This design was run with modified .lib files in place of the original ASAP7 PDK's. Gate delays, capacitances and power were changed (see the excerpt below), so these are not the results of the original ASAP7. The PDK's .lef, .gds and wire RC files are unchanged.

File: config.mk
export PLATFORM = asap7
export DESIGN_NAME = input_byte_controller
export DESIGN_NICKNAME = d
export VERILOG_FILES = /design/src/rtl/input_byte_controller.sv
export SDC_FILE = /design/constraint.sdc
export NUM_CORES = 1
export LEC_CHECK = 0
export ABC_AREA = 1
export CAP_MARGIN = 20
export CELL_PAD_IN_SITES_DETAIL_PLACEMENT = 0
export CELL_PAD_IN_SITES_GLOBAL_PLACEMENT = 1
export CORE_ASPECT_RATIO = 0.7
export CORE_MARGIN = 1
export CORE_UTILIZATION = 49
export CORNER = WC
export CTS_CLUSTER_DIAMETER = 8
export DETAILED_ROUTE_END_ITERATION = 6
export DONT_BUFFER_PORTS = 1
export PLACE_DENSITY_LB_ADDON = 0.3
export SETUP_SLACK_MARGIN = 50.0
export SLEW_MARGIN = 10
export SYNTH_ARGS = -nofsm -noshare
export SYNTH_HDL_FRONTEND = slang
export SYNTH_SLANG_ARGS = --single-unit
export TNS_END_PERCENT = 100
export WC_NLDM_LIB_FILES = /design/modified/asap7sc7p5t_AO_RVT_SS_nldm_211120.lib /design/modified/asap7sc7p5t_INVBUF_RVT_SS_nldm_220122.lib /design/modified/asap7sc7p5t_OA_RVT_SS_nldm_211120.lib /design/modified/asap7sc7p5t_SIMPLE_RVT_SS_nldm_211120.lib /design/modified/asap7sc7p5t_SEQ_RVT_SS_nldm_220123.lib
File: constraint.sdc
# times in ps, capacitances in fF
create_clock -name clk -period 520 [get_ports clk]
set_input_delay 104 -clock clk [delete_from_list [all_inputs] [get_ports clk]]
set_output_delay 104 -clock clk [all_outputs]
set_load 1 [all_outputs]
File: src/rtl/input_byte_controller.sv
// Switch-bank / enter-button sequencer for the core's byte-read instruction.
// Optional sticky overrun detection is built only when INPUT_OVERRUN_EN is defined.
module input_byte_controller #(
    parameter int SETTLE_CYCLES = 16
) (
    input  logic       clk,
    input  logic       reset,
    input  logic [7:0] in,
    input  logic       strobe,
    input  logic       req,
    output logic [7:0] data_out,
    output logic       data_valid,
    input  logic       ack,
    output logic       waiting,
    output logic       overrun
);

    localparam int CNT_W = $clog2(SETTLE_CYCLES + 1);
    localparam logic [CNT_W-1:0] SETTLE_C = CNT_W'(SETTLE_CYCLES);

    localparam logic [2:0] ST_IDLE    = 3'd0;
    localparam logic [2:0] ST_ARMED   = 3'd1;
    localparam logic [2:0] ST_SETTLE  = 3'd2;
    localparam logic [2:0] ST_PRESENT = 3'd3;
    localparam logic [2:0] ST_RELEASE = 3'd4;

    logic [7:0]       in_meta_q, in_meta_d, in_s_q, in_s_d;
    logic             strobe_meta_q, strobe_meta_d, strobe_s_q, strobe_s_d;
    logic [2:0]       state_q, state_d;
    logic [CNT_W-1:0] cnt_q, cnt_d;
    logic [7:0]       shadow_q, shadow_d;
    logic [7:0]       data_out_q, data_out_d;
    logic             data_valid_q, data_valid_d;
    logic             waiting_q, waiting_d;

    function automatic logic [CNT_W-1:0] sat_inc(input logic [CNT_W-1:0] c);
        return (c >= SETTLE_C) ? SETTLE_C : c + CNT_W'(1);
    endfunction

    always_comb begin
        in_meta_d     = in;
        in_s_d        = in_meta_q;
        strobe_meta_d = strobe;
        strobe_s_d    = strobe_meta_q;
        state_d       = state_q;
        cnt_d         = cnt_q;
        shadow_d      = shadow_q;
        data_out_d    = data_out_q;
        data_valid_d  = data_valid_q;

        case (state_q)
            ST_IDLE: begin
                cnt_d        = '0;
                data_valid_d = 1'b0;
                if (req) state_d = ST_ARMED;
            end
            ST_ARMED: begin
                if (!req) begin
                    state_d = ST_IDLE;
                end else if (strobe_s_q) begin
                    state_d  = ST_SETTLE;
                    cnt_d    = CNT_W'(1);
                    shadow_d = in_s_q;
                end
            end
            ST_SETTLE: begin
                // Bounce is checked before the terminal count so a byte that
                // changes on the last settle cycle is never captured.
                if (!req) begin
                    state_d = ST_IDLE;
                    cnt_d   = '0;
                end else if (!strobe_s_q || (in_s_q != shadow_q)) begin
                    state_d = ST_ARMED;
                    cnt_d   = '0;
                end else if (cnt_q == SETTLE_C) begin
                    state_d      = ST_PRESENT;
                    cnt_d        = '0;
                    data_out_d   = shadow_q;
                    data_valid_d = 1'b1;
                end else begin
                    cnt_d = sat_inc(cnt_q);
                end
            end
            ST_PRESENT: begin
                data_valid_d = 1'b1;
                if (ack) begin
                    state_d      = ST_RELEASE;
                    data_valid_d = 1'b0;
                    cnt_d        = '0;
                end
            end
            ST_RELEASE: begin
                if (cnt_q == SETTLE_C) begin
                    state_d = ST_IDLE;
                    cnt_d   = '0;
                end else if (strobe_s_q) begin
                    cnt_d = '0;
                end else begin
                    cnt_d = sat_inc(cnt_q);
                end
            end
            default: begin
                state_d      = ST_IDLE;
                cnt_d        = '0;
                data_valid_d = 1'b0;
            end
        endcase

        waiting_d = (state_d == ST_ARMED) || (state_d == ST_SETTLE);
    end

    always_ff @(posedge clk) begin
        if (reset) begin
            in_meta_q     <= '0;
            in_s_q        <= '0;
            strobe_meta_q <= 1'b0;
            strobe_s_q    <= 1'b0;
            state_q       <= ST_IDLE;
            cnt_q         <= '0;
            shadow_q      <= '0;
            data_out_q    <= '0;
            data_valid_q  <= 1'b0;
            waiting_q     <= 1'b0;
        end else begin
            in_meta_q     <= in_meta_d;
            in_s_q        <= in_s_d;
            strobe_meta_q <= strobe_meta_d;
            strobe_s_q    <= strobe_s_d;
            state_q       <= state_d;
            cnt_q         <= cnt_d;
            shadow_q      <= shadow_d;
            data_out_q    <= data_out_d;
            data_valid_q  <= data_valid_d;
            waiting_q     <= waiting_d;
        end
    end

    assign data_out   = data_out_q;
    assign data_valid = data_valid_q;
    assign waiting    = waiting_q;

`ifdef INPUT_OVERRUN_EN
    logic strobe_prev_q, strobe_prev_d;
    logic overrun_q, overrun_d;
    logic strobe_rise;

    // A press with nobody asking: IDLE, or RELEASE once the release is complete.
    always_comb begin
        strobe_prev_d = strobe_s_q;
        strobe_rise   = strobe_s_q & ~strobe_prev_q;
        overrun_d     = overrun_q;
        if ((state_q == ST_PRESENT) && ack) overrun_d = 1'b0;
        if (strobe_rise && ((state_q == ST_IDLE) ||
                            ((state_q == ST_RELEASE) && (cnt_q == SETTLE_C))))
            overrun_d = 1'b1;
    end

    always_ff @(posedge clk) begin
        if (reset) begin
            strobe_prev_q <= 1'b0;
            overrun_q     <= 1'b0;
        end else begin
            strobe_prev_q <= strobe_prev_d;
            overrun_q     <= overrun_d;
        end
    end

    assign overrun = overrun_q;
`else
    assign overrun = 1'b0;
`endif

endmodule

File: asap7_excerpts/config.mk
# Some lines of asap7/config.mk
# A value set with ?= is a default, which the design's own settings replace.
export DONT_USE_CELLS          = *x1p*_ASAP7* *xp*_ASAP7*
export DONT_USE_CELLS          += SDF* ICG*
export IO_PLACER_H             ?= M4
export IO_PLACER_V             ?= M5
export MIN_ROUTING_LAYER       ?= M2
export MIN_CLK_ROUTING_LAYER   ?= M4
export MAX_ROUTING_LAYER       ?= M7
File: asap7_excerpts/tech.lef
# Some lines of asap7/lef/asap7_tech_1x_201209.lef
LAYER M2
  TYPE ROUTING ;
  DIRECTION HORIZONTAL ;
  WIDTH 0.018 ;
  PITCH 0.045 0.036 ;
END M2
LAYER M3
  TYPE ROUTING ;
  DIRECTION VERTICAL ;
  PITCH 0.036 ;
  WIDTH 0.018 ;
END M3
LAYER M4
  TYPE ROUTING ;
  DIRECTION HORIZONTAL ;
  PITCH 0.048 ;
  WIDTH 0.024 ;
END M4
LAYER M5
  TYPE ROUTING ;
  DIRECTION VERTICAL ;
  PITCH 0.048 ;
  WIDTH 0.024 ;
END M5
LAYER M6
  TYPE ROUTING ;
  DIRECTION HORIZONTAL ;
  PITCH 0.064 ;
  WIDTH 0.032 ;
END M6
LAYER M7
  TYPE ROUTING ;
  DIRECTION VERTICAL ;
  PITCH 0.064 ;
  WIDTH 0.032 ;
  TYPE ROUTING ;
  DIRECTION VERTICAL ;
END M7
# Some lines of asap7/lef/asap7sc7p5t_28_R_1x_220121a.lef
SITE asap7sc7p5t
  CLASS CORE ;
  SIZE 0.054 BY 0.270 ;
END asap7sc7p5t
File: asap7_excerpts/setRC.tcl
# Some lines of asap7/setRC.tcl
# Resistance in kohm and capacitance in fF, per um of wire. Final timing uses extracted values instead.
set_layer_rc -layer M2 -resistance 4.62311E-02 -capacitance 1.84542E-01
set_layer_rc -layer M3 -resistance 3.63251E-02 -capacitance 1.53955E-01
set_layer_rc -layer M4 -resistance 2.03083E-02 -capacitance 1.89434E-01
set_layer_rc -layer M5 -resistance 1.93005E-02 -capacitance 1.71593E-01
set_layer_rc -layer M6 -resistance 1.18619E-02 -capacitance 1.76146E-01
set_layer_rc -layer M7 -resistance 1.25311E-02 -capacitance 1.47030E-01
set_wire_rc -signal -resistance 3.23151E-02 -capacitance 1.73323E-01
set_wire_rc -clock -resistance 5.13971E-02 -capacitance 1.44549E-01
File: asap7_excerpts/modified/cells.lib
/* Modified .lib (not the original ASAP7 values) */
/* An excerpt, not the whole library; the values are the modified ones that the flow read. Cells:
   for some kinds of gate, the type with the most instances after synthesis of run 1. Some cells of
   the worst setup path after layout of run 1 are included. Some of that path's arcs have their
   delay table, with only the index points near the path's slews and loads. Where several tables fit
   an arc's edges, the slowest sets its delay; tables that set no delay on this path are left out.
   The other tables are samples, cut to their first index points. Units and nominal conditions, the
   same in each file, are given once. Everything else is left out. */
/* /design/modified/asap7sc7p5t_AO_RVT_SS_nldm_211120.lib (modified) */
library (asap7sc7p5t_AO_RVT_SS_nldm_211120) {
  delay_model : table_lookup;
  capacitive_load_unit (1,ff);
  leakage_power_unit : "1pW";
  time_unit : "1ps";
  voltage_unit : "1V";
  nom_voltage : 0.63;
  lu_table_template (delay_template_7x7_x1) {
    variable_1 : input_net_transition;
    variable_2 : total_output_net_capacitance;
  }
  power_lut_template (power_template_7x7_x1) {
    variable_1 : input_transition_time;
    variable_2 : total_output_net_capacitance;
  }
  cell (AOI21x1_ASAP7_75t_R) {
    area : 0.11664;
    leakage_power () {
      value : 1483.19;
    }
    pin (Y) {
      direction : output;
      function : "(!A1 * !B) + (!A2 * !B)";
      timing () {
        related_pin : "A2";
        timing_sense : negative_unate;
        timing_type : combinational;
        cell_rise (delay_template_7x7_x1) {
          index_1 ("20, 40, 80, 160");
          index_2 ("0.36, 0.72, 1.44");
          values ( \
            "18.2306, 20.8925, 26.0227", \
            "22.157, 25.3547, 31.2989", \
            "27.3971, 31.3936, 38.8044", \
            "33.9116, 39.3281, 48.5303" \
          );
        }
      }
      internal_power () {
        related_pin : "B";
        when : "(!A1 * !A2)";
        rise_power (power_template_7x7_x1) {
          index_1 ("5, 10, 20");
          index_2 ("0.36, 0.72");
          values ( \
            "0.194632, 0.197016", \
            "0.191278, 0.192542", \
            "0.187407, 0.188651" \
          );
        }
      }
    }
    pin (A1) {
      direction : input;
      capacitance : 0.813265;
    }
    pin (A2) {
      direction : input;
      capacitance : 0.699428;
    }
    pin (B) {
      direction : input;
      capacitance : 0.842417;
    }
  }
}
/* /design/modified/asap7sc7p5t_INVBUF_RVT_SS_nldm_220122.lib (modified) */
library (asap7sc7p5t_INVBUF_RVT_SS_nldm_211120) {
  lu_table_template (delay_template_7x7_x1) {
    variable_1 : input_net_transition;
    variable_2 : total_output_net_capacitance;
  }
  cell (BUFx2_ASAP7_75t_R) {
    area : 0.0729;
    leakage_power () {
      value : 1093.82;
    }
    pin (Y) {
      direction : output;
      function : "A";
    }
    pin (A) {
      direction : input;
      capacitance : 0.572345;
    }
  }
  cell (BUFx3_ASAP7_75t_R) {
    area : 0.08748;
    pin (Y) {
      direction : output;
      function : "A";
      timing () {
        related_pin : "A";
        timing_sense : positive_unate;
        timing_type : combinational;
        cell_fall (delay_template_7x7_x1) {
          index_1 ("20, 40");
          index_2 ("2.88, 5.76, 11.52, 23.04");
          values ( \
            "41.5106, 48.5217, 60.9226, 84.4265", \
            "50.1001, 57.1376, 69.5334, 92.8699" \
          );
        }
      }
    }
    pin (A) {
      direction : input;
      capacitance : 0.664109;
    }
  }
  cell (INVx1_ASAP7_75t_R) {
    area : 0.04374;
    leakage_power () {
      value : 671.8;
    }
    pin (Y) {
      direction : output;
      function : "!A";
      timing () {
        related_pin : "A";
        timing_sense : negative_unate;
        timing_type : combinational;
        cell_rise (delay_template_7x7_x1) {
          index_1 ("20, 40, 80");
          index_2 ("1.44, 2.88");
          values ( \
            "16.8242, 24.6251", \
            "22.534, 31.0009", \
            "30.2413, 41.9362" \
          );
        }
      }
    }
    pin (A) {
      direction : input;
      capacitance : 0.422499;
    }
  }
}
/* /design/modified/asap7sc7p5t_OA_RVT_SS_nldm_211120.lib (modified) */
library (asap7sc7p5t_OA_RVT_SS_nldm_211120) {
  lu_table_template (delay_template_7x7_x1) {
    variable_1 : input_net_transition;
    variable_2 : total_output_net_capacitance;
  }
  cell (OAI21x1_ASAP7_75t_R) {
    area : 0.11664;
    leakage_power () {
      value : 1584.64;
    }
    pin (Y) {
      direction : output;
      function : "(!A1 * !A2) + (!B)";
      timing () {
        related_pin : "A1";
        timing_sense : negative_unate;
        timing_type : combinational;
        cell_rise (delay_template_7x7_x1) {
          index_1 ("5, 10, 20");
          index_2 ("0.72, 1.44, 2.88");
          values ( \
            "20.7036, 27.11, 39.726", \
            "22.6364, 29.0124, 41.7191", \
            "26.7813, 33.1733, 45.9034" \
          );
        }
      }
    }
    pin (A1) {
      direction : input;
      capacitance : 0.802027;
    }
    pin (A2) {
      direction : input;
      capacitance : 0.682006;
    }
    pin (B) {
      direction : input;
      capacitance : 0.910697;
    }
  }
}
/* /design/modified/asap7sc7p5t_SIMPLE_RVT_SS_nldm_211120.lib (modified) */
library (asap7sc7p5t_SIMPLE_RVT_SS_nldm_211120) {
  lu_table_template (delay_template_7x7_x1) {
    variable_1 : input_net_transition;
    variable_2 : total_output_net_capacitance;
  }
  power_lut_template (power_template_7x7_x1) {
    variable_1 : input_transition_time;
    variable_2 : total_output_net_capacitance;
  }
  cell (AND2x2_ASAP7_75t_R) {
    area : 0.08748;
    leakage_power () {
      value : 1468;
    }
    pin (Y) {
      direction : output;
      function : "(A * B)";
      timing () {
        related_pin : "A";
        timing_sense : positive_unate;
        timing_type : combinational;
        cell_rise (delay_template_7x7_x1) {
          index_1 ("5, 10, 20");
          index_2 ("1.44, 2.88");
          values ( \
            "37.9643, 45.5766", \
            "39.8775, 47.486", \
            "43.392, 50.9768" \
          );
        }
      }
    }
    pin (A) {
      direction : input;
      capacitance : 0.335622;
    }
    pin (B) {
      direction : input;
      capacitance : 0.367791;
    }
  }
  cell (NAND2x1_ASAP7_75t_R) {
    area : 0.08748;
    leakage_power () {
      value : 713.93;
    }
    pin (Y) {
      direction : output;
      function : "(!A) + (!B)";
    }
    pin (A) {
      direction : input;
      capacitance : 1.04514;
    }
    pin (B) {
      direction : input;
      capacitance : 1.04462;
    }
  }
  cell (NAND2x2_ASAP7_75t_R) {
    area : 0.1458;
    pin (Y) {
      direction : output;
      function : "(!A) + (!B)";
      timing () {
        related_pin : "B";
        timing_sense : negative_unate;
        timing_type : combinational;
        cell_rise (delay_template_7x7_x1) {
          index_1 ("20, 40, 80");
          index_2 ("1.44, 2.88");
          values ( \
            "22.8413, 29.0198", \
            "30.0168, 38.155", \
            "40.0284, 50.9572" \
          );
        }
      }
    }
    pin (A) {
      direction : input;
      capacitance : 2.02408;
    }
    pin (B) {
      direction : input;
      capacitance : 2.15937;
    }
  }
  cell (NOR2x1_ASAP7_75t_R) {
    area : 0.08748;
    leakage_power () {
      value : 1068.5;
    }
    pin (Y) {
      direction : output;
      function : "(!A * !B)";
      internal_power () {
        related_pin : "B";
        rise_power (power_template_7x7_x1) {
          index_1 ("5, 10");
          index_2 ("0.72, 1.44, 2.88");
          values ( \
            "0.14325, 0.145335, 0.14648", \
            "0.13941, 0.14191, 0.144002" \
          );
        }
      }
    }
    pin (A) {
      direction : input;
      capacitance : 0.799174;
    }
    pin (B) {
      direction : input;
      capacitance : 0.812306;
    }
  }
  cell (NOR3x2_ASAP7_75t_R) {
    area : 0.2916;
    pin (Y) {
      direction : output;
      function : "(!A * !B * !C)";
      timing () {
        related_pin : "C";
        timing_sense : negative_unate;
        timing_type : combinational;
        cell_fall (delay_template_7x7_x1) {
          index_1 ("20, 40, 80, 160");
          index_2 ("1.44, 2.88, 5.76");
          values ( \
            "22.1148, 26.1326, 33.8861", \
            "29.8956, 34.1444, 42.0073", \
            "41.4851, 47.2594, 57.0448", \
            "58.5773, 66.352, 79.6686" \
          );
        }
      }
    }
    pin (A) {
      direction : input;
      capacitance : 2.12792;
    }
    pin (B) {
      direction : input;
      capacitance : 2.07127;
    }
    pin (C) {
      direction : input;
      capacitance : 1.90418;
    }
  }
  cell (OR4x1_ASAP7_75t_R) {
    area : 0.10206;
    leakage_power () {
      value : 485.486;
    }
    pin (Y) {
      direction : output;
      function : "(A) + (B) + (C) + (D)";
      timing () {
        related_pin : "A";
        timing_sense : positive_unate;
        timing_type : combinational;
        cell_rise (delay_template_7x7_x1) {
          index_1 ("5, 10");
          index_2 ("0.72, 1.44");
          values ( \
            "20.4932, 25.6808", \
            "22.4854, 27.674" \
          );
        }
      }
    }
    pin (A) {
      direction : input;
      capacitance : 0.47643;
    }
    pin (B) {
      direction : input;
      capacitance : 0.438497;
    }
    pin (C) {
      direction : input;
      capacitance : 0.435034;
    }
    pin (D) {
      direction : input;
      capacitance : 0.451454;
    }
  }
  cell (TIELOx1_ASAP7_75t_R) {
    area : 0.04374;
    leakage_power () {
      value : 0.947412;
    }
    pin (L) {
      direction : output;
      function : "0";
    }
  }
  cell (XOR2x2_ASAP7_75t_R) {
    area : 0.16038;
    leakage_power () {
      value : 3324.45;
    }
    pin (Y) {
      direction : output;
      function : "(A * !B) + (!A * B)";
      timing () {
        related_pin : "B";
        timing_sense : negative_unate;
        timing_type : combinational;
        when : "A";
        cell_rise (delay_template_7x7_x1) {
          index_1 ("40, 80, 160");
          index_2 ("1.44, 2.88, 5.76");
          values ( \
            "81.5093, 89.6239, 103.655", \
            "94.9797, 103.074, 117.129", \
            "114.031, 122.217, 136.248" \
          );
        }
      }
    }
    pin (A) {
      direction : input;
      capacitance : 0.889618;
    }
    pin (B) {
      direction : input;
      capacitance : 0.946214;
    }
  }
}
/* /design/modified/asap7sc7p5t_SEQ_RVT_SS_nldm_220123.lib (modified) */
library (asap7sc7p5t_SEQ_RVT_SS_nldm_220123) {
  lu_table_template (delay_template_7x7) {
    variable_1 : input_net_transition;
    variable_2 : total_output_net_capacitance;
  }
  power_lut_template (passive_power_template_7x1) {
    variable_1 : input_transition_time;
  }
  cell (DFFHQNx1_ASAP7_75t_R) {
    area : 0.2916;
    leakage_power () {
      value : 2801.93;
    }
    pin (QN) {
      direction : output;
      function : "IQN";
      timing () {
        related_pin : "CLK";
        timing_sense : non_unate;
        timing_type : rising_edge;
        cell_fall (delay_template_7x7) {
          index_1 ("80, 160");
          index_2 ("1.44, 2.88");
          values ( \
            "88.1206, 99.6301", \
            "101.218, 112.759" \
          );
        }
      }
    }
    pin (CLK) {
      direction : input;
      capacitance : 0.46897;
      internal_power () {
        when : "(!D * !QN)";
        fall_power (passive_power_template_7x1) {
          index_1 ("5, 10, 20");
          values ( \
            "0.392633, 0.390803, 0.387239" \
          );
        }
      }
    }
    pin (D) {
      direction : input;
      capacitance : 0.550962;
    }
    ff (IQN,IQNN) {
      clocked_on : "CLK";
      next_state : "!D";
    }
  }
}
# results with the modified .lib
Word-level counts from Yosys, hierarchy flattened
Index checks and enable logic that the tools add are counted.
{"block": "word_totals", "inputBits": 13, "out_inout_bits": 11, "wordCells": 61, "ff_bits": 44}
{"block": "classes", "n_lt_le_gt_ge": 1, "eq_ne": 14, "n_mux": 24, "reduce_logical": 9, "bitwise_logic": 2, "add_sub_neg": 1}
{"op": "$mux 5", "count": 9}
{"op": "$mux 3", "count": 8}
{"op": "$pmux 5 s4", "count": 1}
{"op": "$pmux 3 s5", "count": 1}
{"op": "$ne 2x2->1 const B", "count": 6}
{"op": "$eq 3x2->1 const B", "count": 3}
{"op": "$ne 8x8->1", "count": 1}
{"op": "$reduce_and 4->1", "count": 2}
{"op": "$eq 3x1->1 const B", "count": 2}
{"op": "$reduce_and 3->1", "count": 2}
{"op": "$add 5x1->5 const B", "count": 1}
{"op": "$eq 5x5->1 const B", "count": 1}
{"op": "$ge 5x5->1 const B", "count": 1}
{"op": "$mux 1", "count": 4}
{"op": "$eq 3x3->1 const B", "count": 1}
{"op": "$logic_not 3->1", "count": 1}
{"op": "$pmux 1 s3", "count": 1}
{"op": "$logic_or 1x1->1", "count": 2}
{"op": "$not 1->1", "count": 2}
{"op": "$reduce_or 2->1", "count": 1}
{"op": "$logic_not 1->1", "count": 1}

Logic depth before layout (Yosys ltp)
Gate-level depths: netlist of run 1.
{"block": "logic_depth", "depth_word": 7, "ltp_mapped": 13, "mapped_depth_nobuf": 12}

Worst setup path after synthesis of run 1
Ideal clock, no wire load.
{"block": "synth_timing", "kind": "register -> register", "start": "reg shadow_q[2]", "end": "reg data_out_q[3], in the netlist data_out[3]", "path_buffers": 0, "setup_ps": 25.7, "path_slack_ps": 128.5, "period_less_slack_ps": 391.5, "path_stages_with_launch": 8, "required_time_ps": 494.3, "arrival_time_ps": 365.8, "cell_sequence": "DFFHQNx1 XOR2x2 NOR2x1 NAND2x2 NOR3x2 NAND2x2 NOR2x1 NOR2x2"}
{"block": "synth_between", "elab_chain_len": 4}
{"element": "from (decl)", "line_no": "31", "rtl": "logic [7:0] shadow_q, shadow_d;"}
{"element": "from (signal assigned)", "line_no": "131", "rtl": "shadow_q <= shadow_d;"}
{"element": "$ne 8x8->1", "line_no": "72", "rtl": "end else if (!strobe_s_q || (in_s_q != shadow_q)) begin"}
{"element": "$logic_or 1x1->1", "line_no": "72"}
{"element": "$not 1->1 (no line)"}
{"element": "$reduce_and 4->1 (no line)"}
{"element": "to (signal assigned)", "line_no": "132", "rtl": "data_out_q <= data_out_d;"}
{"element": "to (decl)", "line_no": "32", "rtl": "logic [7:0] data_out_q, data_out_d;"}
No other way between the ends.
A chain may end at the register's enable or synchronous reset.

Final worst setup path of run 1
Ends and elaborated chain as after synthesis.

The excerpt's cells in the synthesized netlist of run 1
{"cell_type": "NOR2x1", "count": 54, "total_area_um2": 4.724}
{"cell_type": "INVx1", "count": 50, "total_area_um2": 2.187}
{"cell_type": "DFFHQNx1", "count": 44, "total_area_um2": 12.830}
{"cell_type": "AOI21x1", "count": 24, "total_area_um2": 2.799}
{"cell_type": "AND2x2", "count": 13, "total_area_um2": 1.137}
{"cell_type": "BUFx2", "count": 9, "total_area_um2": 0.656}
{"cell_type": "OAI21x1", "count": 8, "total_area_um2": 0.933}
{"cell_type": "XOR2x2", "count": 4, "total_area_um2": 0.642}
{"cell_type": "NAND2x1", "count": 4, "total_area_um2": 0.350}
{"cell_type": "NAND2x2", "count": 3, "total_area_um2": 0.437}
{"cell_type": "BUFx3", "count": 2, "total_area_um2": 0.175}
{"cell_type": "NOR3x2", "count": 1, "total_area_um2": 0.292}
{"cell_type": "OR4x1", "count": 1, "total_area_um2": 0.102}
{"cell_type": "TIELOx1", "count": 1, "total_area_um2": 0.044}
{"cell_type": "other types (9)", "count": 42, "total_area_um2": 4.432}
{"cell_type": "all cells", "count": 260, "total_area_um2": 31.741}

Cell delays on the worst setup path of the routed design of run 1
With extracted wires. A load is pins plus wire; the timer also models wire resistance, so a delay can differ from the table's value at that load.
{"block": "layout_path_start", "kind": "register -> register", "launch_clock_arrival_ps": 109.7}
{"cell_type": "DFFHQNx1", "arc": "CLK to QN", "edges": "rise to fall", "input_wire_delay_ps": 0.0, "input_slew_ps": 88.5, "fanout": 3, "output_load_fF": 2.70, "cell_delay_ps": 99.4}
{"cell_type": "XOR2x2", "arc": "B to Y", "edges": "fall to rise", "input_wire_delay_ps": 0.3, "input_slew_ps": 47.2, "fanout": 1, "output_load_fF": 0.85, "cell_delay_ps": 80.6}
{"cell_type": "NOR2x1", "arc": "A to Y", "edges": "rise to fall", "input_wire_delay_ps": 0.1, "input_slew_ps": 21.9, "fanout": 1, "output_load_fF": 2.23, "cell_delay_ps": 26.7}
{"cell_type": "NAND2x2", "arc": "B to Y", "edges": "fall to rise", "input_wire_delay_ps": 0.2, "input_slew_ps": 32.6, "fanout": 2, "output_load_fF": 2.79, "cell_delay_ps": 34.2}
{"cell_type": "NOR3x2", "arc": "C to Y", "edges": "rise to fall", "input_wire_delay_ps": 0.3, "input_slew_ps": 44.1, "fanout": 2, "output_load_fF": 2.97, "cell_delay_ps": 35.7}
{"cell_type": "BUFx3", "arc": "A to Y", "edges": "fall to fall", "input_wire_delay_ps": 0.2, "input_slew_ps": 35.9, "fanout": 13, "output_load_fF": 11.27, "cell_delay_ps": 66.5}
{"cell_type": "AOI21x1", "arc": "A2 to Y", "edges": "fall to rise", "input_wire_delay_ps": 1.3, "input_slew_ps": 58.0, "fanout": 1, "output_load_fF": 0.92, "cell_delay_ps": 29.9}
{"cell_type": "NOR2x1", "arc": "B to Y", "edges": "rise to fall", "input_wire_delay_ps": 0.0, "input_slew_ps": 43.8, "fanout": 1, "output_load_fF": 0.48, "cell_delay_ps": 20.3}
{"cell_type": "INVx1", "arc": "A to Y", "edges": "fall to rise", "input_wire_delay_ps": 0.0, "input_slew_ps": 52.2, "fanout": 1, "output_load_fF": 1.67, "cell_delay_ps": 26.4}
{"cell_type": "NOR2x2", "arc": "B to Y", "edges": "rise to fall", "input_wire_delay_ps": 0.1, "input_slew_ps": 31.7, "fanout": 1, "output_load_fF": 0.61, "cell_delay_ps": 16.6}
{"block": "layout_capture", "arrival_time_ps": 548.4, "required_time_ps": 628.8, "path_slack_ps": 80.4}

# results with the modified .lib
==> flow_summary.json, run 1 <==
{
  "h-tree-depth": 2,
  "drc": 0,
  "die_area_sq_um": 101,
  "clk_path_buf_depth": 2,
  "reg2reg_to": "data_out[3]$_SDFFE_PP0P_",
  "path_cells": "XOR2x2, NOR2x1, NAND2x2, NOR3x2, BUFx3, AOI21x1, NOR2x1, INVx1, NOR2x2",
  "cp_max_fo": 13,
  "cp_common_cell": "NOR2x1",
  "nFillCells": 328,
  "finalCritPeriodShare_pct": 84.5,
  "tightest_slew_ps": 228,
  "total_leakage_power_nw": 330,
  "slew_headroom_pct": 28.7,
  "reg2reg_slack_ps": 80,
  "setup_viol": 0,
  "m4WireLength_um": 38,
  "cts.sinks": 44,
  "cp_slowest_cell": "DFFHQNx1",
  "syn_nets": 273,
  "ios": 24,
  "synthTopCellsByCount": "NOR2x1, INVx1, DFFHQNx1",
  "grtUsageTotal_pct": 5.59,
  "dominantRegCellSynth": "DFFHQNx1",
  "hold_violations": 0,
  "min_period_ps": 440,
  "grt_max_degree": 29,
  "fin_setup_tns_ps": 0,
  "critPathKind": "flip-flop to flip-flop",
  "dp.final_hpwl_um": 317,
  "ys_types": 23,
  "use_m3_pct": 9.32,
  "synth_compound_area_share_pct": 18.6,
  "timing.rr.start": "shadow_q[2]$_SDFFE_PP0P_",
  "placed_area_sq_um": 32.3,
  "synth-xor-area-share_pct": 2.02,
  "power.total_w": 0.000121,
  "n_antenna_cell": 0,
  "synth_cells": 260,
  "synth_top_area_cell": "DFFHQNx1",
  "design_area_sq_um": 34.1,
  "p_int_w": 0.0000843,
  "grtUsagem2_pct": 13.8,
  "num_rows": 24,
  "clk_latency_ps": 111,
  "wl_m3_um": 178,
  "fin_util_pct": 55.0,
  "maxCapViolCount": 0,
  "power_frac_clock_pct": 31.8,
  "areaGrowthSynthToFinish_pct": 7.39,
  "wirelength_um": 434,
  "grt_pass1_wl_um": 735,
  "grt_pass1_vias": 1656,
  "crit_required_ps": 629,
  "arrival_ps": 548,
  "die_x_um": 11.6,
  "critical-path-max-stage-delay_ps": 99,
  "avgViaCountPerCell": 5.64,
  "use_m4_pct": 3.14,
  "grt.overflow.total": 0,
  "ys_ff_latch": 44,
  "synth_top_area_share_pct": 40.4,
  "drive_gt1_share_pct": 21.7,
  "p_seq_share_pct": 59.1,
  "synth_area_leaders": "DFFHQNx1, NOR2x1, AOI21x1, INVx1, AND2x2",
  "drtIter0Drc": 30,
  "root_buffer": "BUFx2",
  "rsz0062_at_grt": "false",
  "ff_latch_area_sq_um": 12.8,
  "synth_most_common_cell": "NOR2x1",
  "place_congestion": 0.512,
  "synth_fa_ha_area_share_pct": 0,
  "worstHoldStart": "req",
  "fin_skew_ps": 13.0,
  "core-area_sq_um": 61.9,
  "synth_area_per_cell_sq_um": 0.122,
  "p_comb_share_pct": 9.1,
  "start_util_pct": 51.2,
  "cts_tree": "built",
  "wl_m2_um": 210,
  "synthesis.area_sq_um": 31.7,
  "synth_comb_area_leader": "simple AND/OR/NAND/NOR gates",
  "hold_path_depth": 4,
  "power_switching_share_pct": 30.2,
  "firstDrtPassIters": 2,
  "io_buffers": 0,
  "hold_path_end": "waiting$_SDFF_PP0_",
  "die_h_um": 8.73,
  "ir_drop_v": 0.00128,
  "p_per_area_nw_per_um2": 3560,
  "start_kind": "flip-flop",
  "wire_per_inst_um": 1.38,
  "synthArstFlopShare_pct": 0,
  "cts.reportedPaths.clkPinSlew_ps": 89,
  "ys_warn_count": 1,
  "r2r_cells": 9,
  "multiInputGateArea_sq_um": 15.5,
  "ant_nets": 0,
  "synth-simple-area-share_pct": 28.2,
  "fmax_mhz": 2270,
  "via_count": 1776,
  "seq_area_frac_synth_pct": 40.4,
  "end_kind": "flip-flop",
  "top_usage_layer": "M2",
  "numCtsBuffers": 5,
  "fin_nets": 279,
  "power.switching_w": 0.0000366,
  "status": "completed",
  "hp-class": "primary input to flip-flop",
  "maxSlewViolCount": 0
}
==> worst max-delay path by stage <==
stage	startpoint	endpoint	slack, ps	cells after the start
after floorplan	shadow_q[2]$_SDFFE_PP0P_	data_out[3]$_SDFFE_PP0P_	128	7
after global placement	cnt_q[0]$_SDFFE_PP0P_	state_q[0]$_SDFF_PP0_	105	6
after detailed placement	cnt_q[0]$_SDFFE_PP0P_	data_out[6]$_SDFFE_PP0P_	97	6
after CTS	cnt_q[0]$_SDFFE_PP0P_	data_out[6]$_SDFFE_PP0P_	80	6
after global routing	state_q[2]$_SDFF_PP0_	data_out[3]$_SDFFE_PP0P_	57	13
final	shadow_q[2]$_SDFFE_PP0P_	data_out[3]$_SDFFE_PP0P_	80	9
==> placed cells by master (no fill, tap or decap), drive strengths merged <==
cell	synthesis	final
NOR2	59	59
INV	54	55
DFFHQN	44	44
AOI21	24	24
BUF	12	16
AND2	13	13
AO21	12	12
OAI21	8	8
OA21	8	8
NAND2	7	7
AND3	6	6
NOR3	5	5
XOR2	4	4
CKINVDC	0	2
OR4	1	1
OA211	1	1
AOI211	1	1
TIELO	1	1
==> routing by layer <==
layer  share of wire (%)  vias to the layer above
M5                   1.4                        0
M6                     0                        0
M7                     0                        -
M2                    48                      922
M1                     -                      791
M4                   8.8                        9
M3                    41                       54
==> critical path, delay by kind of cell, from the launching register on <==
family,cells,cell delay (ps)
AND/OR/NAND/NOR,5,133
AO/OA/AOI/OAI,1,30
XOR/XNOR,1,81
buffers and inverters,2,93
flip-flops,1,99
==> what timing repair did <==
action                                  in CTS  in global routing
hold endpoints to repair                    37                  0
hold buffers                                10                  0
resized for setup                            0                  0
setup buffers                                0                  0
endpoints found under the setup margin       0                  0
==> registers in the layout, summed over array words and instances, names as in the netlist <==
| signal | cells |
|---|---|
| state_q | 3 |
| data_out | 8 |
| strobe_s_q | 1 |
| in_s_q | 8 |
| data_valid | 1 |
| in_meta_q | 8 |
| waiting | 1 |
| strobe_meta_q | 1 |
| shadow_q | 8 |
| cnt_q | 5 |
==> power groups by stage <==
stage               sequential, W  combinational, W  clock [W]
floorplan               0.0000740         0.0000101          0
global placement        0.0000742        0.00000933          0
detailed placement      0.0000742        0.00000939          0
CTS                     0.0000716         0.0000112  0.0000396
global route            0.0000719         0.0000119  0.0000416
finish                  0.0000716         0.0000111  0.0000385
==> stage by stage <==
stage / cells / worst slack (ps) / hold slack [ps]
detailed placement: 297 / 96.7 / 63.0
finish: 315 / 80.4 / 23.4
global placement: 297 / 105 / 62.7
floorplan: 260 / 128 / 63.7
CTS: 315 / 79.6 / 21.2
global route: 315 / 57.1 / 17.7
==> logic make-up (layout without fill, tap and decap cells) <==
family | count (synthesis) | after routing
xor gates and xnor gates | 4 | 4
buffers and inverters | 66 | 73
other | 1 | 1
and+or+nand+nor | 91 | 91
DFF | 44 | 44
AOI/OAI and AO/OA | 54 | 54
==> area by class of cell <==
cell class	instances	share of cell area, %
Clock inverter	3	2.18
Timing Repair Buffer	11	2.40
Clock buffer	5	1.07
Sequential cell	44	37.6
Tie cell	1	0.128
Inverter	54	7.10
Multi-Input combinational cell	149	45.4
Tap cell	48	4.11
(Power assumes the default switching activity.)
==> inputs of run 2 (changes only) <==
Settings changed: CORE_UTILIZATION 49 to 44.
Clock period 520 ps to 400 ps, I/O delays scaled along.
# results with the modified .lib
==> flow_summary.json, run 2 (same netlist as run 1, synthesis figures left out) <==
{
  "die_x_um": 12.2,
  "nFillCells": 373,
  "p_seq_share_pct": 57.6,
  "status": "complete, but fails checks",
  "clk_latency_ps": 110,
  "violations": "negative setup slack",
  "numCtsBuffers": 5,
  "wl_m3_um": 205,
  "drive_gt1_share_pct": 34.1,
  "n_antenna_cell": 0,
  "via_count": 1980,
  "power.total_w": 0.000161,
  "start_kind": "flip-flop",
  "fin_nets": 314,
  "multiInputGateArea_sq_um": 15.8,
  "die_h_um": 9.11,
  "grt_pass1_vias": 1756,
  "avgViaCountPerCell": 5.59,
  "num_rows": 26,
  "cts.reportedPaths.clkPinSlew_ps": 88,
  "root_buffer": "BUFx2",
  "ant_nets": 0,
  "wire_per_inst_um": 1.38,
  "cp_max_fo": 8,
  "p_int_w": 0.000112,
  "grt.overflow.total": 0,
  "arrival_ps": 494,
  "areaGrowthSynthToFinish_pct": 17.1,
  "core-area_sq_um": 70.9,
  "maxCapViolCount": 0,
  "dpl_worst_slack_ps": 2.41,
  "maxSlewViolCount": 0,
  "crit_required_ps": 487,
  "die_area_sq_um": 111,
  "rsz0062_at_grt": "true",
  "power.switching_w": 0.0000490,
  "setup_viol": 8,
  "mostFrequentLayoutCells": "NOR2x1, BUFx2, DFFHQNx1",
  "holdWs_ps": 11.8,
  "cts.sinks": 44,
  "p_per_area_nw_per_um2": 4340,
  "start_util_pct": 44.8,
  "m4WireLength_um": 42,
  "routed.top_layer": "M5",
  "drc": 0,
  "grt_max_degree": 27,
  "grt_pass1_wl_um": 795,
  "fin_setup_tns_ps": -45.2,
  "ios": 24,
  "place_congestion": 0.528,
  "ff_latch_area_sq_um": 12.8,
  "final_common_cell": "NOR2x1",
  "fin_ws_ps": -7.52,
  "wirelength_um": 488,
  "ir_drop_v": 0.00178,
  "io_buffers": 0,
  "power_frac_clock_pct": 31.4,
  "grtUsageTotal_pct": 5.77,
  "tightest_slew_ps": 227,
  "drtIter0Drc": 22,
  "fmax_mhz": 2450,
  "hp-class": "primary input to flip-flop",
  "clk_path_buf_depth": 2,
  "p_comb_share_pct": 11.0,
  "cts_tree": "built",
  "h-tree-depth": 2,
  "wl_m2_um": 233,
  "end_kind": "flip-flop",
  "firstDrtPassIters": 2,
  "hold_violations": 0,
  "finalCritPeriodShare_pct": 102,
  "fin_skew_ps": 12.8,
  "power_switching_share_pct": 30.4,
  "critPathKind": "flip-flop to flip-flop",
  "total_leakage_power_nw": 378,
  "min_period_ps": 408,
  "dp.final_hpwl_um": 339,
  "slew_headroom_pct": 29.0
}
run 2: stage by stage:
stage               cell area (sq um)  utilization (%)  std cells
floorplan                        31.9                -        260
global placement                 33.2             46.8        309
detailed placement               33.2             46.8        309
CTS                              36.1             51.0        343
global route                     37.2             52.4        354
finish                           37.2             52.4        354
run 2: path summary, 6_finish.rpt:
check	from	to	slack (ps)	cells past startpoint
worst max-delay path	shadow_q[5]$_SDFFE_PP0P_	data_out[6]$_SDFFE_PP0P_	-8	7
worst min-delay path	reset	data_valid$_SDFFE_PP0P_	12	3
worst min register to register	in_s_q[3]$_SDFF_PP0_	shadow_q[3]$_SDFFE_PP0P_	89	2
worst max register to register	shadow_q[5]$_SDFFE_PP0P_	data_out[6]$_SDFFE_PP0P_	-8	7
run 2: worst max-delay path, cell delays in order, from the launching register on:
cell and delay (ps):
DFFHQNx1 91, XOR2x2 77, NOR2x1 25, NAND2x2 37, NOR3x2 37, NAND2x2 58
NOR2x1 40, NOR2x2 18
run 2: power groups by stage:
| stage | logic, W | registers, W | clock network, W |
|---|---|---|---|
| CTS | 0.0000166 | 0.0000929 | 0.0000522 |
| floorplan | 0.0000133 | 0.0000962 | 0 |
| detailed placement | 0.0000130 | 0.0000962 | 0 |
| finish | 0.0000178 | 0.0000929 | 0.0000506 |
| global placement | 0.0000130 | 0.0000962 | 0 |
| global route | 0.0000190 | 0.0000932 | 0.0000556 |
run 2: final cells by class:
type / count / share of cell area, %
multi-input cells: 150 / 42.5
flip-flops and latches: 44 / 34.5
repair buffers: 45 / 9.49
inverters: 54 / 6.90
well taps: 52 / 4.08
clock inverters: 3 / 1.45
clock buffers: 5 / 0.980
tie cells: 1 / 0.118
run 2: layer usage:
metal / vias to the layer above / global-route usage [%]
M5: 0 / 1.39
M6: 0 / 0
M1: 862 / -
M4: 5 / 2.47
M3: 63 / 9.96
M7: - / 0
M2: 1050 / 14.3
run 2: what timing repair did:
action | CTS | global route
setup buffers | 1 | 3
pin swaps | 13 | 12
hold buffers | 24 | 8
endpoints found under the setup margin | 19 | 21
endpoints found under the hold margin | 38 | 8
gates resized for setup | 7 | 11
gates cloned | 1 | 0
==> inputs of run 3 (changes only) <==
--- a/config.mk
+++ b/config.mk
@@ -14,5 +14,4 @@
 export CORE_UTILIZATION = 44
 export CORNER = WC
-export CTS_CLUSTER_DIAMETER = 8
 export DETAILED_ROUTE_END_ITERATION = 6
 export DONT_BUFFER_PORTS = 1
==> constraint.sdc (replaced) <==
# times in ps, capacitances in fF
create_clock -name clk -period 400 [get_ports clk]
set_input_delay 40 -clock clk [delete_from_list [all_inputs] [get_ports clk]]
set_output_delay 40 -clock clk [all_outputs]
set_load 1 [all_outputs]
# results with the modified .lib
==> flow_summary.json, run 3 (same netlist as run 1, synthesis figures left out) <==
{
  "status": "complete, but fails checks",
  "violations": "negative setup slack",
  "drive_gt1_share_pct": 39.1,
  "clk_latency_ps": 110,
  "total_leakage_power_nw": 395,
  "use_m4_pct": 2.57,
  "wire_per_inst_um": 1.35,
  "cts.sinks": 44,
  "setup_viol": 9,
  "fin_nets": 332,
  "drtIter0Drc": 33,
  "h-tree-depth": 2,
  "wirelength_um": 503,
  "ios": 24,
  "grt_pass1_wl_um": 843,
  "arrival_ps": 494,
  "ant_nets": 0,
  "dp_cells": 309,
  "tightest_slew_ps": 218,
  "end_kind": "flip-flop",
  "maxCapViolCount": 0,
  "reg2reg_to": "data_out[6]$_SDFFE_PP0P_",
  "hp-class": "primary input to flip-flop",
  "ir_drop_v": 0.00176,
  "slew_headroom_pct": 31.8,
  "p_int_w": 0.000113,
  "die_h_um": 9.11,
  "grt_pass1_vias": 1899,
  "cts_tree": "built",
  "m4WireLength_um": 43,
  "grtUsageTotal_pct": 6.03,
  "timing.rr.start": "in_s_q[5]$_SDFF_PP0_",
  "die_x_um": 12.2,
  "grt.overflow.total": 0,
  "final_common_cell": "BUFx2",
  "critPathKind": "flip-flop to flip-flop",
  "multiInputGateArea_sq_um": 15.8,
  "p_seq_share_pct": 56.9,
  "reg2reg_slack_ps": -7,
  "fin_setup_tns_ps": -38.6,
  "p_comb_share_pct": 12.1,
  "clk_path_buf_depth": 2,
  "nFillCells": 386,
  "maxSlewViolCount": 0,
  "n_antenna_cell": 0,
  "hold_path_depth": 6,
  "cts.reportedPaths.clkPinSlew_ps": 88,
  "dpl_worst_slack_ps": 2.41,
  "wl_m3_um": 218,
  "die_area_sq_um": 111,
  "path_cells": "XOR2x2, NOR2x1, NAND2x2, NOR3x2, NAND2x2, NOR2x1, NOR2x2",
  "wl_m2_um": 234,
  "core-area_sq_um": 70.9,
  "crit_required_ps": 487,
  "rsz0062_at_grt": "true",
  "ff_latch_area_sq_um": 12.8,
  "start_kind": "flip-flop",
  "avgViaCountPerCell": 5.52,
  "r2r_cells": 7,
  "fin_ws_ps": -6.86,
  "min_period_ps": 407,
  "num_rows": 26,
  "final_cells": 372,
  "cp_max_fo": 8,
  "grt_max_degree": 27,
  "drc": 0,
  "fmax_mhz": 2460,
  "via_count": 2053,
  "top_usage_layer": "M2",
  "io_buffers": 0,
  "use_m3_pct": 11.0,
  "power.switching_w": 0.0000497,
  "power.total_w": 0.000163,
  "hold_violations": 0,
  "design_area_sq_um": 38.6,
  "numCtsBuffers": 5,
  "firstDrtPassIters": 2,
  "grtUsagem2_pct": 14.4,
  "hold_path_end": "shadow_q[0]$_SDFFE_PP0P_",
  "power_frac_clock_pct": 31.0,
  "worstHoldStart": "req",
  "power_switching_share_pct": 30.4,
  "start_util_pct": 44.8,
  "critical-path-max-stage-delay_ps": 91,
  "areaGrowthSynthToFinish_pct": 21.6,
  "dp.final_hpwl_um": 339,
  "fin_skew_ps": 12.9,
  "mostFrequentLayoutCells": "BUFx2, NOR2x1, DFFHQNx1",
  "finalCritPeriodShare_pct": 102,
  "cp_slowest_cell": "DFFHQNx1",
  "place_congestion": 0.528,
  "p_per_area_nw_per_um2": 4230,
  "root_buffer": "BUFx2",
  "placed_area_sq_um": 33.2
}
## run 3: worst max-delay path: cells and delay by family, from the launching register on
| kind | cells | cell delay [ps] |
|---|---|---|
| xor gates and xnor gates | 1 | 77 |
| and+or+nand+nor | 6 | 215 |
| DFF | 1 | 91 |
## run 3: layer usage
layer,vias up,part of all wire [%]
M7,-,0
M6,0,0
M5,0,1.4
M4,5,8.5
M3,66,43
M2,1084,47
M1,898,-
## run 3: final cells by class
type,instances,share of cell area (%)
multi-input cells,150,41.1
flip-flops and latches,44,33.2
clock inverters,3,1.40
clock buffers,5,0.944
tie cells,1,0.113
well taps,52,3.93
inverters,54,6.76
repair buffers,63,12.5
## run 3: worst max path at each step
stage | cells after the start | end | from | slack, ps
2_1_floorplan | 7 | data_out[3]$_SDFFE_PP0P_ | shadow_q[2]$_SDFFE_PP0P_ | 9
3_3_place_gp | 11 | data_out[5]$_SDFFE_PP0P_ | state_q[2]$_SDFF_PP0_ | 3
3_5_place_dp | 9 | data_out[4]$_SDFFE_PP0P_ | shadow_q[3]$_SDFFE_PP0P_ | 2
4_1_cts | 7 | data_out[5]$_SDFFE_PP0P_ | shadow_q[3]$_SDFFE_PP0P_ | -10
5_1_grt | 7 | data_out[6]$_SDFFE_PP0P_ | in_s_q[5]$_SDFF_PP0_ | -22
6_report | 7 | data_out[6]$_SDFFE_PP0P_ | in_s_q[5]$_SDFF_PP0_ | -7
## run 3: metrics by stage
step	hold slack, ps	utilization, %
global route	0.304	54.4
global placement	37.4	46.8
finish	5.76	54.4
floorplan	61.8	-
CTS	0.569	53.6
detailed placement	37.4	46.8
## run 3: power groups by stage
stage,Sequential (W),Clock (W),Combinational [W]
floorplan,0.0000962,0,0.0000133
global placement,0.0000962,0,0.0000130
detailed placement,0.0000962,0,0.0000130
CTS,0.0000929,0.0000522,0.0000192
global route,0.0000933,0.0000559,0.0000210
finish,0.0000929,0.0000507,0.0000198
## run 3: what timing repair did
action | CTS | global route
hold buffers | 49 | 1
resized for setup | 7 | 15
pin swaps | 13 | 7
cloned | 1 | 0
endpoints found under the setup margin | 19 | 21
hold endpoints to repair | 41 | 2
setup buffers | 1 | 3
